<file path="config.mk">
export PLATFORM = asap7
export DESIGN_NAME = serial_sub16
export DESIGN_NICKNAME = d
export VERILOG_FILES = /design/src/rtl/serial_sub16.sv
export SDC_FILE = /design/constraint.sdc
export NUM_CORES = 1
export LEC_CHECK = 0
export BUFFER_PORTS_ARGS = -buffer_cell BUFx2_ASAP7_75t_R
export CORE_ASPECT_RATIO = 1.1
export CORE_MARGIN = 1.5
export CORE_UTILIZATION = 60
export CORNER = TC
export CTS_BUF_LIST = BUFx2_ASAP7_75t_R
export DETAILED_ROUTE_END_ITERATION = 8
export PLACE_DENSITY = 0.84
export SLEW_MARGIN = 20
export SYNTH_ARGS = -nofsm -noshare
export SYNTH_HDL_FRONTEND = slang
export SYNTH_SLANG_ARGS = --single-unit
export TNS_END_PERCENT = 5
</file>
<file path="constraint.sdc">
# times in ps, capacitances in fF
create_clock -name clk -period 340 [get_ports clk]
set_input_delay 34 -clock clk [delete_from_list [all_inputs] [get_ports clk]]
set_output_delay 34 -clock clk [all_outputs]
set_load 2 [all_outputs]
</file>
<file path="src/rtl/serial_sub16.sv">
// Bit-serial subtractor: d = a - b - bin, one bit per clock, LSB first, start/busy/done handshake.
// Define SERIAL_SUB_OVF_EN to register signed overflow on ovf; otherwise ovf is tied to 0.
module serial_sub16 #(
  parameter int WIDTH = 16
) (
  input  logic             clk,
  input  logic             rst_n,
  input  logic             start,
  input  logic [WIDTH-1:0] a,
  input  logic [WIDTH-1:0] b,
  input  logic             bin,
  output logic             busy,
  output logic             done,
  output logic [WIDTH-1:0] d,
  output logic             bout,
  output logic             ovf
);

  localparam int CW = $clog2(WIDTH);

  typedef enum logic [1:0] {IDLE, RUN, DONE} state_e;

  state_e           state_q, state_d;
  logic [CW-1:0]    cnt_q, cnt_d;
  logic [WIDTH-1:0] aSh_q, aSh_d;
  logic [WIDTH-1:0] bSh_q, bSh_d;
  logic             br_q, br_d;
  logic [WIDTH-2:0] res_q, res_d;
  logic [WIDTH-1:0] dOut_q, dOut_d;
  logic             bout_q, bout_d;
  logic             ai, bi, di, brNext, lastBit;

  assign ai      = aSh_q[0];
  assign bi      = bSh_q[0];
  assign di      = ai ^ bi ^ br_q;
  assign brNext  = (~ai & bi) | (~(ai ^ bi) & br_q);
  assign lastBit = (state_q == RUN) && (cnt_q == CW'(WIDTH - 1));

  always_ff @(posedge clk or negedge rst_n) begin
    if (!rst_n) state_q <= IDLE;
    else        state_q <= state_d;
  end

  always_comb begin
    state_d = state_q;
    case (state_q)
      IDLE:    if (start) state_d = RUN;
      RUN:     if (lastBit) state_d = DONE;
      DONE:    state_d = IDLE;
      default: state_d = IDLE;
    endcase
  end

  always_comb begin
    busy = (state_q == RUN);
    done = (state_q == DONE);
  end

  // The working shift register is separate from dOut_q so the visible result holds during RUN.
  always_comb begin
    aSh_d  = aSh_q;
    bSh_d  = bSh_q;
    br_d   = br_q;
    cnt_d  = cnt_q;
    res_d  = res_q;
    dOut_d = dOut_q;
    bout_d = bout_q;
    if (state_q == IDLE && start) begin
      aSh_d = a;
      bSh_d = b;
      br_d  = bin;
      cnt_d = '0;
    end else if (state_q == RUN) begin
      aSh_d = aSh_q >> 1;
      bSh_d = bSh_q >> 1;
      br_d  = brNext;
      cnt_d = cnt_q + CW'(1);
      res_d = (WIDTH-1)'({di, res_q} >> 1);
      if (lastBit) begin
        dOut_d = {di, res_q};
        bout_d = brNext;
      end
    end
  end

  always_ff @(posedge clk or negedge rst_n) begin
    if (!rst_n) begin
      aSh_q  <= '0;
      bSh_q  <= '0;
      br_q   <= 1'b0;
      cnt_q  <= '0;
      res_q  <= '0;
      dOut_q <= '0;
      bout_q <= 1'b0;
    end else begin
      aSh_q  <= aSh_d;
      bSh_q  <= bSh_d;
      br_q   <= br_d;
      cnt_q  <= cnt_d;
      res_q  <= res_d;
      dOut_q <= dOut_d;
      bout_q <= bout_d;
    end
  end

  assign d    = dOut_q;
  assign bout = bout_q;

`ifdef SERIAL_SUB_OVF_EN
  logic ovf_q, ovf_d;

  // On the last bit the shifters hold the operand MSBs and di is the result MSB.
  always_comb begin
    ovf_d = ovf_q;
    if (lastBit) ovf_d = (ai != bi) && (di != ai);
  end

  always_ff @(posedge clk or negedge rst_n) begin
    if (!rst_n) ovf_q <= 1'b0;
    else        ovf_q <= ovf_d;
  end

  assign ovf = ovf_q;
`else
  assign ovf = 1'b0;
`endif

endmodule

</file>
==> metrics, run 1 <==
status=completed; DP HPWL=642 um; DRC Markers=0; Ports=56; Fmax=3430 MHz; Net Sw Power=0.452 mW; post-cts resize count=0; Post-Place Cell Area=58.8 um2; final setup margin=48.6 ps; Design Area, Final=60.5 um2; Pint=0.674 mW; Max Root-Sink Buffers=2; Die Height=12.7 um; Inserted Clock Buffers=9; IO buf count=54; Synth top area share=0.522; number of distinct library cells after synthesis=29; fraction of the yosys area taken by sequential cells=0.522; YS warnings=1; CP Capture Type=output pin; Worst Path Required=306 ps; starting density of the core=0.620; drt pass-1 iters=4; top cells by count, synth=71 x DFFASRHQNx1, 60 x INVx1, 44 x AND3x1, 31 x AO22x1, 31 x AOI21x1; Synth-to-Final Area Change=17.3%; H-Tree Level Count=3; main area contributors after synthesis=DFFASRHQNx1 52%, AO22x1 7.9%, AND3x1 7.5%; Total Power=1.13 mW; via-per-instance ratio=6.75; num rows=35; Chip Width=11.8 um; largest net degree at the start of global routing=75; vias in the first global route=3346; Critical Path AT=257 ps; combinational share of power=0.457; CTS Sinks=71; gr usage total=0.0784; fill cell count=460; top_reg_cell synth=DFFASRHQNx1; Root Driver=BUFx2; pwr dens=18600 nW/um2; fin nets=496; total congestion overflow=0; most common cell in the netlist=DFFASRHQNx1; Startpoint Class=register; Max-Cap Viols=0; Flop pwr share=0.427; Crit Path Class=reg2out; Worst VDD drop=6170 uV; drt wl/cell=1.78 um; Synth area leader=DFFASRHQNx1; Least-Margin Pin Slew=160 ps; Hold Violations, Final=0; first-pass GRT wire length=1.56 mm; Cells after Synth=342; worst rel slew slack=0.501; Syn Area/Cell=0.151 um2; Die ar.=151 um2; Clock Latency Late Sink=66 ps; worst min path class=in2async; clock slew at reported path FFs=42 ps; via count=3603; 1st-iter DRT viols=211; core area=83.2 um2; CTS tree=done; final worst-path cycle share=0.857; antenna-violating nets left=0; final wirelength=948 um; max-slew violation count=0; Pleak=36.4 nW; share of cells above drive strength 1=0.200; Sw Share=0.401; pre-CTS setup slack=70.2 ps; RSZ-0062 raised after global routing=false; setup violators final=0; setup TNS=0 ps; ys async rst share=1.00; Post-Syn Area=51.6 um2; Hold WS=2.57 ps; Final Wtd Congestion=0.528; Clock Power Share=0.116; worst clock skew=7.57 ps; clock period minus worst slack=291 ps; Inserted Diodes=0; Worst Path Max Fanout=74; synthesized flop and latch total=71
-- cell families (layout without fill, tap and decap cells) --
kind of cell | count (synthesis) | after routing | synth area share
AOI/OAI and AO/OA | 106 | 106 | 0.244
buffers and inverters | 92 | 144 | 0.103
DFF | 71 | 71 | 0.522
and+or+nand+nor | 70 | 70 | 0.125
other | 2 | 72 | 0.00170
adders and majority gates | 1 | 1 | 0.00396
-- power groups by stage --
| stage | registers [mW] | clock network, mW | logic, mW |
|---|---|---|---|
| after floorplan | 0.475 | 0 | 0.448 |
| after global placement | 0.486 | 0 | 0.501 |
| after detailed placement | 0.490 | 0 | 0.510 |
| after CTS | 0.481 | 0.133 | 0.513 |
| after global routing | 0.488 | 0.141 | 0.541 |
| final | 0.481 | 0.131 | 0.514 |
-- path summary, 6_finish.rpt --
check | start | end | slack [ps] | cells after the start
worst max register to register | cnt_q[0]$_DFFE_PN0P_ | bout$_DFFE_PN0P_ | 64 | 4
worst min-delay path | rst_n | d[8]$_DFFE_PN0P_ | 3 | 2
worst min register to register | d[1]$_DFFE_PN0P_ | d[1]$_DFFE_PN0P_ | 55 | 1
worst max-delay path | state_q[1]$_DFFE_PN0P_ | busy | 49 | 4
max in group asynchronous | rst_n | d[15]$_DFFE_PN0P_ | 232 | 3
min in group clk | a[15] | aSh_q[15]$_DFFE_PN0P_ | 4 | 3
-- cell type report --
cell class	instances	area, um2	share of cell area
Timing Repair Buffer	67	5.22	0.0862
Clock inverter	7	0.598	0.00987
Clock buffer	9	0.656	0.0108
Sequential cell	71	26.9	0.445
Tap cell	70	2.04	0.0337
Tie cell	72	3.15	0.0520
Inverter	61	2.68	0.0443
Multi-Input combinational cell	177	19.3	0.318
-- cells in the final DEF (no fill, tap or decap), drive strengths merged --
cell,count
OA21,1
OA31,2
INV,68
AOI21,31
AO32,2
DFFASRHQN,71
AOI22,4
NOR3,1
BUF,76
OAI21,1
NAND2,1
AO211,1
OA211,1
AND2,2
AO31,2
OR4,1
AND4,18
OR3,1
AO21,30
NOR2,2
TIELO,1
AND3,44
AO22,31
TIEHI,71
FA,1
-- critical path, cell delays in order (launching register included) --
cell         delay (ps)
DFFASRHQNx1          71
BUFx6f               48
NAND2x1              34
INVx1                12
BUFx2                22
-- metrics by stage --
stage,std cells,utilization
after floorplan,412,-
after global placement,512,0.707
after detailed placement,512,0.707
after CTS,531,0.725
after global routing,534,0.728
final,534,0.728
-- state kept, by name (all words and copies together), names as in the netlist --
| name | count |
|---|---|
| res_q | 15 |
| aSh_q | 16 |
| state_q | 2 |
| bout | 1 |
| d | 16 |
| cnt_q | 4 |
| br_q | 1 |
| bSh_q | 16 |
-- metal layers --
metal | up-vias | global-route usage | routed length [um]
M7 | - | 0 | 0
M6 | 0 | 0 | 0
M5 | 0 | 0.0286 | 40
M4 | 44 | 0.0229 | 109
M3 | 275 | 0.151 | 473
M2 | 1954 | 0.184 | 325
M1 | 1330 | - | -
-- what timing repair did --
action	in CTS	in global routing
hold endpoints to repair	36	3
hold buffers	3	3
setup buffers	0	0
Note: power is estimated with default switching activity, not from simulation.
==> run 2: changes to the inputs <==
--- a/config.mk
+++ b/config.mk
@@ -12,7 +12,7 @@
 export CORNER = TC
 export CTS_BUF_LIST = BUFx2_ASAP7_75t_R
 export DETAILED_ROUTE_END_ITERATION = 8
-export PLACE_DENSITY = 0.84
+export PLACE_DENSITY_LB_ADDON = 0.3
 export SLEW_MARGIN = 20
 export SYNTH_ARGS = -nofsm -noshare
 export SYNTH_HDL_FRONTEND = slang
==> run 2 against run 1 <==
  * Power fell by 0.22%
  * Flip-flop and latch count did not move
  * First-iteration DRC count down 10%
  * Routed wire length rose by 2.1%
  * Cell count rose by 0.75%
  * Hold slack better by 0.12 ps
==> metrics, run 2 (same netlist as run 1, synthesis figures left out) <==
Total Power=1.12 mW (was 1.13 mW); setup TNS=0 ps (unchanged); CTS Sinks=71 (unchanged); DRC Markers=0 (unchanged); Final Wtd Congestion=0.516 (was 0.528); Hold WS=2.70 ps (was 2.57 ps); Fmax=3210 MHz (was 3430 MHz); core area=83.2 um2 (unchanged); num rows=35 (unchanged); most frequent cells in the layout=72 x BUFx2, 71 x DFFASRHQNx1, 71 x TIEHIx1 (was 71 x DFFASRHQNx1, 71 x TIEHIx1, 69 x BUFx2); Die ar.=151 um2 (unchanged); fin nets=500 (was 496); Sw Share=0.396 (was 0.401); share of cells above drive strength 1=0.209 (was 0.200); pwr dens=18500 nW/um2 (was 18600 nW/um2); R2R Setup Slk=62 ps (was 64 ps); reg-to-reg endpoint=cnt_q[3]$_DFFE_PN0P_ (was bout$_DFFE_PN0P_); most common library cell in the layout ignoring fill and taps=BUFx2; Root Driver=BUFx2 (unchanged); total congestion overflow=0 (unchanged); clock period minus worst slack=311 ps (was 291 ps); 1st-iter DRT viols=190 (was 211); largest net degree at the start of global routing=43 (was 75); CTS tree=done (unchanged); Worst Path Required=306 ps (about the same); RSZ-0062 raised after global routing=false (unchanged); Chip Width=11.8 um (unchanged); final wirelength=968 um (was 948 um); IO buf count=54 (unchanged); Hold Violations, Final=0 (unchanged); worst-case reg-to-reg path depth=4 (unchanged); H-Tree Level Count=3 (unchanged); via-per-instance ratio=6.69 (was 6.75); Ports=56 (unchanged); Worst VDD drop=5310 uV (was 6170 uV); Flop pwr share=0.431 (was 0.427); Inserted Clock Buffers=9 (unchanged); Startpoint Class=register (unchanged); Max Root-Sink Buffers=2 (unchanged); worst rel slew slack=0.548 (was 0.501); final worst-path cycle share=0.915 (was 0.857); combinational share of power=0.459 (was 0.457); CP Capture Type=output pin (unchanged); gr usage total=0.0802 (was 0.0784); Inserted Diodes=0 (unchanged); drt wl/cell=1.80 um (was 1.78 um); Max-Cap Viols=0 (unchanged); Clock Latency Late Sink=65 ps (was 66 ps); Pint=0.678 mW (was 0.674 mW); clock slew at reported path FFs=35 ps (was 42 ps); Net Sw Power=0.445 mW (was 0.452 mW); vias in the first global route=3496 (was 3346); worst clock skew=7.37 ps (was 7.57 ps); Design Area, Final=60.7 um2 (was 60.5 um2); antenna-violating nets left=0 (unchanged); Post-Place Cell Area=59.0 um2 (was 58.8 um2); Hold Startpoint=b[11]; Critical Path AT=277 ps (was 257 ps); M4 routed wirelength=113 um (was 109 um); Hold Path End=bSh_q[11]$_DFFE_PN0P_; M2 wire length=315 um (was 325 um); setup violators final=0 (unchanged); first-pass GRT wire length=1.60 mm (was 1.56 mm); hold path cells=4; Pleak=36.4 nW (about the same); drt pass-1 iters=4 (unchanged); fin util=0.729 (was 0.728); Die Height=12.7 um (unchanged); Worst Path Max Fanout=28 (was 74); status=completed (unchanged); Synth-to-Final Area Change=17.6% (was 17.3%); max-slew violation count=0 (unchanged); Crit Path Class=reg2out (unchanged); Least-Margin Pin Slew=145 ps (was 160 ps); worst min path class=in2reg (was in2async); via count=3599 (was 3603); FF-to-FF Start=state_q[0]$_DFFE_PN0P_ (was cnt_q[0]$_DFFE_PN0P_); Clock Power Share=0.110 (was 0.116); routed wl M3=489 um (was 473 um); starting density of the core=0.620 (unchanged); DP HPWL=672 um (was 642 um)
-- run 2: worst max path at each step --
stage / to / depth (start not counted) / start
global route: busy / 5 / state_q[0]$_DFFE_PN0P_
global placement: cnt_q[3]$_DFFE_PN0P_ / 4 / state_q[0]$_DFFE_PN0P_
CTS: busy / 5 / state_q[0]$_DFFE_PN0P_
floorplan: busy / 4 / state_q[1]$_DFFE_PN0P_
finish: busy / 5 / state_q[0]$_DFFE_PN0P_
detailed placement: cnt_q[3]$_DFFE_PN0P_ / 4 / state_q[0]$_DFFE_PN0P_
-- run 2: timing repair --
action	4_1_cts	5_1_grt
setup buffers	0	0
hold buffers	3	3
resized for setup	0	1
endpoints found under the setup margin	0	1
endpoints found under the hold margin	31	6
-- run 2: power by group through the flow --
stage / sequential (mW) / combinational, mW / clock [mW]
finish: 0.484 / 0.515 / 0.123
global route: 0.491 / 0.542 / 0.131
CTS: 0.484 / 0.514 / 0.123
detailed placement: 0.492 / 0.511 / 0
global placement: 0.489 / 0.500 / 0
floorplan: 0.475 / 0.448 / 0
-- run 2: area by class of cell --
cell class / instances / area, um2
Sequential cell: 71 / 26.9
Clock buffer: 12 / 0.875
Timing Repair Buffer: 71 / 5.39
Inverter: 61 / 2.68
Tap cell: 70 / 2.04
Multi-Input combinational cell: 177 / 19.3
Tie cell: 72 / 3.15
Clock inverter: 4 / 0.277
Fill cell: 441 / 22.5
-- run 2: metrics by stage --
step                setup slack (ps)  cells
finish                          28.9    538
global route                    15.2    538
CTS                             9.12    535
detailed placement              68.3    516
global placement                70.4    516
floorplan                       99.6    412
-- run 2: critical path: stages, from the launching register on --
cell         delay, ps
DFFASRHQNx1         69
INVx2               18
BUFx3               45
NAND2x2             37
INVx1               16
BUFx2               23
-- run 2: layer usage --
layer	part of all wire	vias up	global-route usage
M1	-	1338	-
M2	0.33	1961	0.182
M3	0.51	251	0.155
M4	0.12	49	0.0282
M5	0.052	0	0.0313
M6	0	0	0
M7	0	-	0
==> run 3: changes to the inputs <==
--- a/config.mk
+++ b/config.mk
@@ -8,7 +8,7 @@
 export BUFFER_PORTS_ARGS = -buffer_cell BUFx2_ASAP7_75t_R
 export CORE_ASPECT_RATIO = 1.1
 export CORE_MARGIN = 1.5
-export CORE_UTILIZATION = 60
+export CORE_UTILIZATION = 59
 export CORNER = TC
 export CTS_BUF_LIST = BUFx2_ASAP7_75t_R
 export DETAILED_ROUTE_END_ITERATION = 8
==> constraint.sdc (replaced) <==
# times in ps, capacitances in fF
create_clock -name clk -period 290 [get_ports clk]
set_input_delay 29 -clock clk [delete_from_list [all_inputs] [get_ports clk]]
set_output_delay 29 -clock clk [all_outputs]
set_load 2 [all_outputs]
==> run 3 against run 2 <==
  * Flip-flop and latch count did not move
  * Critical endpoint unchanged
  * Clock skew fell by 1.1 ps
  * Largest power group unchanged
  * First-iteration DRC count fell by 31%
  * Sequential share of layout area fell by 0.33 points
  * Hold slack got worse by 1.0 ps
  * Setup slack got worse by 15 ps
  * Largest cell class unchanged
  * Clock power rose by 16%
  * Die area rose by 1.3%
==> metrics, run 3 (same netlist as run 1, synthesis figures left out) <==
status=completed (unchanged); Flop pwr share=0.429 (was 0.431); num rows=35 (unchanged); Crit Path Class=reg2out (unchanged); clock slew at reported path FFs=37 ps (was 35 ps); Chip Width=11.9 um (was 11.8 um); pwr dens=21600 nW/um2 (was 18500 nW/um2); RSZ-0062 raised after global routing=true (was false); final worst-path cycle share=0.951; Ports=56 (unchanged); routed wl M3=474 um (was 489 um); drt pass-1 iters=4 (unchanged); core area=83.7 um2 (was 83.2 um2); Max-Cap Viols=0 (unchanged); max-slew violation count=0 (unchanged); CTS tree=done (unchanged); setup repair bufs after CTS=0 (unchanged); Clock Latency Late Sink=64 ps (was 65 ps); CTS Sinks=71 (unchanged); DP HPWL=660 um (was 672 um); clock period minus worst slack=276 ps; gr usage total=0.0781 (was 0.0802); Synth-to-Final Area Change=18.5% (was 17.6%); Fmax=3630 MHz; drt wl/cell=1.74 um (was 1.80 um); combinational share of power=0.463 (was 0.459); Critical Path AT=247 ps (was 277 ps); M2 wire length=322 um (was 315 um); share of cells above drive strength 1=0.218 (was 0.209); fin util=0.730 (was 0.729); starting density of the core=0.617 (was 0.620); M4 routed wirelength=103 um (was 113 um); fin nets=505 (was 500); most common library cell in the layout ignoring fill and taps=BUFx2 (unchanged); Die ar.=153 um2 (was 151 um2); Worst Path Required=261 ps (was 306 ps); fill cell count=462 (was 441); Net Sw Power=0.523 mW (was 0.445 mW); setup TNS=0 ps (unchanged); Root Driver=BUFx2 (unchanged); via-per-instance ratio=6.66 (was 6.69); largest net degree at the start of global routing=39 (was 43); H-Tree Level Count=3 (unchanged); Hold WS=1.66 ps (was 2.70 ps); IO buf count=54 (unchanged); Clock Power Share=0.108 (was 0.110); worst min path class=in2async (was in2reg); worst rel slew slack=0.589 (was 0.548); Max Root-Sink Buffers=2 (unchanged); Least-Margin Pin Slew=131 ps (was 145 ps); setup violators final=0 (unchanged); Worst VDD drop=7170 uV (was 5310 uV); Inserted Clock Buffers=9 (unchanged); CP Capture Type=output pin (unchanged); Final Wtd Congestion=0.535 (was 0.516); final wirelength=946 um (was 968 um); Startpoint Class=register (unchanged); Sw Share=0.396 (about the same); 1st-iter DRT viols=131 (was 190); Worst Path Max Fanout=20 (was 28); DRC Markers=0 (unchanged); total congestion overflow=0 (unchanged); vias in the first global route=3315 (was 3496); antenna-violating nets left=0 (unchanged); via count=3619 (was 3599); most frequent cells in the layout=72 x BUFx2, 71 x DFFASRHQNx1, 71 x TIEHIx1 (unchanged); Die Height=12.8 um (was 12.7 um); Hold Violations, Final=0 (unchanged); worst clock skew=6.32 ps (was 7.37 ps); Pleak=37.1 nW (was 36.4 nW); Inserted Diodes=0 (unchanged); first-pass GRT wire length=1.56 mm (was 1.60 mm); Pint=0.797 mW (was 0.678 mW)
[run 3: what timing repair did]
item | 4_1_cts | 5_1_grt
gates resized for setup | 2 | 0
pin swaps | 0 | 0
setup endpoints to repair | 1 | 1
hold endpoints to repair | 76 | 1
hold buffers | 8 | 1
[run 3: final cells by class]
type,instances,area (um2),share of cell area
clock buffer,9,0.656,0.0107
clock inverter,7,0.481,0.00787
multi-input combinational,177,19.3,0.316
sequential,71,26.9,0.440
tap,70,2.04,0.0334
inverter,61,2.70,0.0441
timing repair buffer,76,5.85,0.0957
tie,72,3.15,0.0515
[run 3: final timing paths]
| check | cells after the start | startpoint | slack (ps) | endpoint |
|---|---|---|---|---|
| worst max-delay path | 4 | state_q[0]$_DFFE_PN0P_ | 14 | busy |
| worst min-delay path | 3 | rst_n | 2 | res_q[11]$_DFFE_PN0P_ |
| worst max register to register | 5 | state_q[0]$_DFFE_PN0P_ | 37 | cnt_q[3]$_DFFE_PN0P_ |
| worst min register to register | 1 | d[3]$_DFFE_PN0P_ | 56 | d[3]$_DFFE_PN0P_ |
| max in group asynchronous | 3 | rst_n | 242 | aSh_q[11]$_DFFE_PN0P_ |
| min in group clk | 4 | a[9] | 9 | aSh_q[9]$_DFFE_PN0P_ |
[run 3: power by group through the flow]
stage                     Sequential [mW]  Combinational (mW)  Clock [mW]
after global placement              0.572               0.596           0
after global routing                0.574               0.646       0.154
after detailed placement            0.576               0.607           0
after floorplan                     0.556               0.525           0
final                               0.566               0.611       0.143
after CTS                           0.567               0.612       0.143
[run 3: routing by layer]
metal	share of wire	up-vias	GRT usage
M4	0.11	46	0.0260
M7	0	-	0
M1	-	1348	-
M5	0.049	0	0.0311
M6	0	0	0
M3	0.50	239	0.152
M2	0.34	1986	0.176
[run 3: stage by stage]
step	area, um2	setup WS, ps	power, mW	std cells
2_1_floorplan	54.7	54.6	1.08	412
3_3_place_gp	59.3	45.9	1.17	518
3_5_place_dp	59.3	41.3	1.18	518
4_1_cts	61.0	11.3	1.32	542
5_1_grt	61.1	-1.79	1.37	543
6_report	61.1	14.1	1.32	543
[run 3: worst max-delay path: stages, from the launching register on]
cell	delay (ps)
DFFASRHQNx1	73
INVx3	36
NAND2x2	32
INVx1	17
BUFx2	23
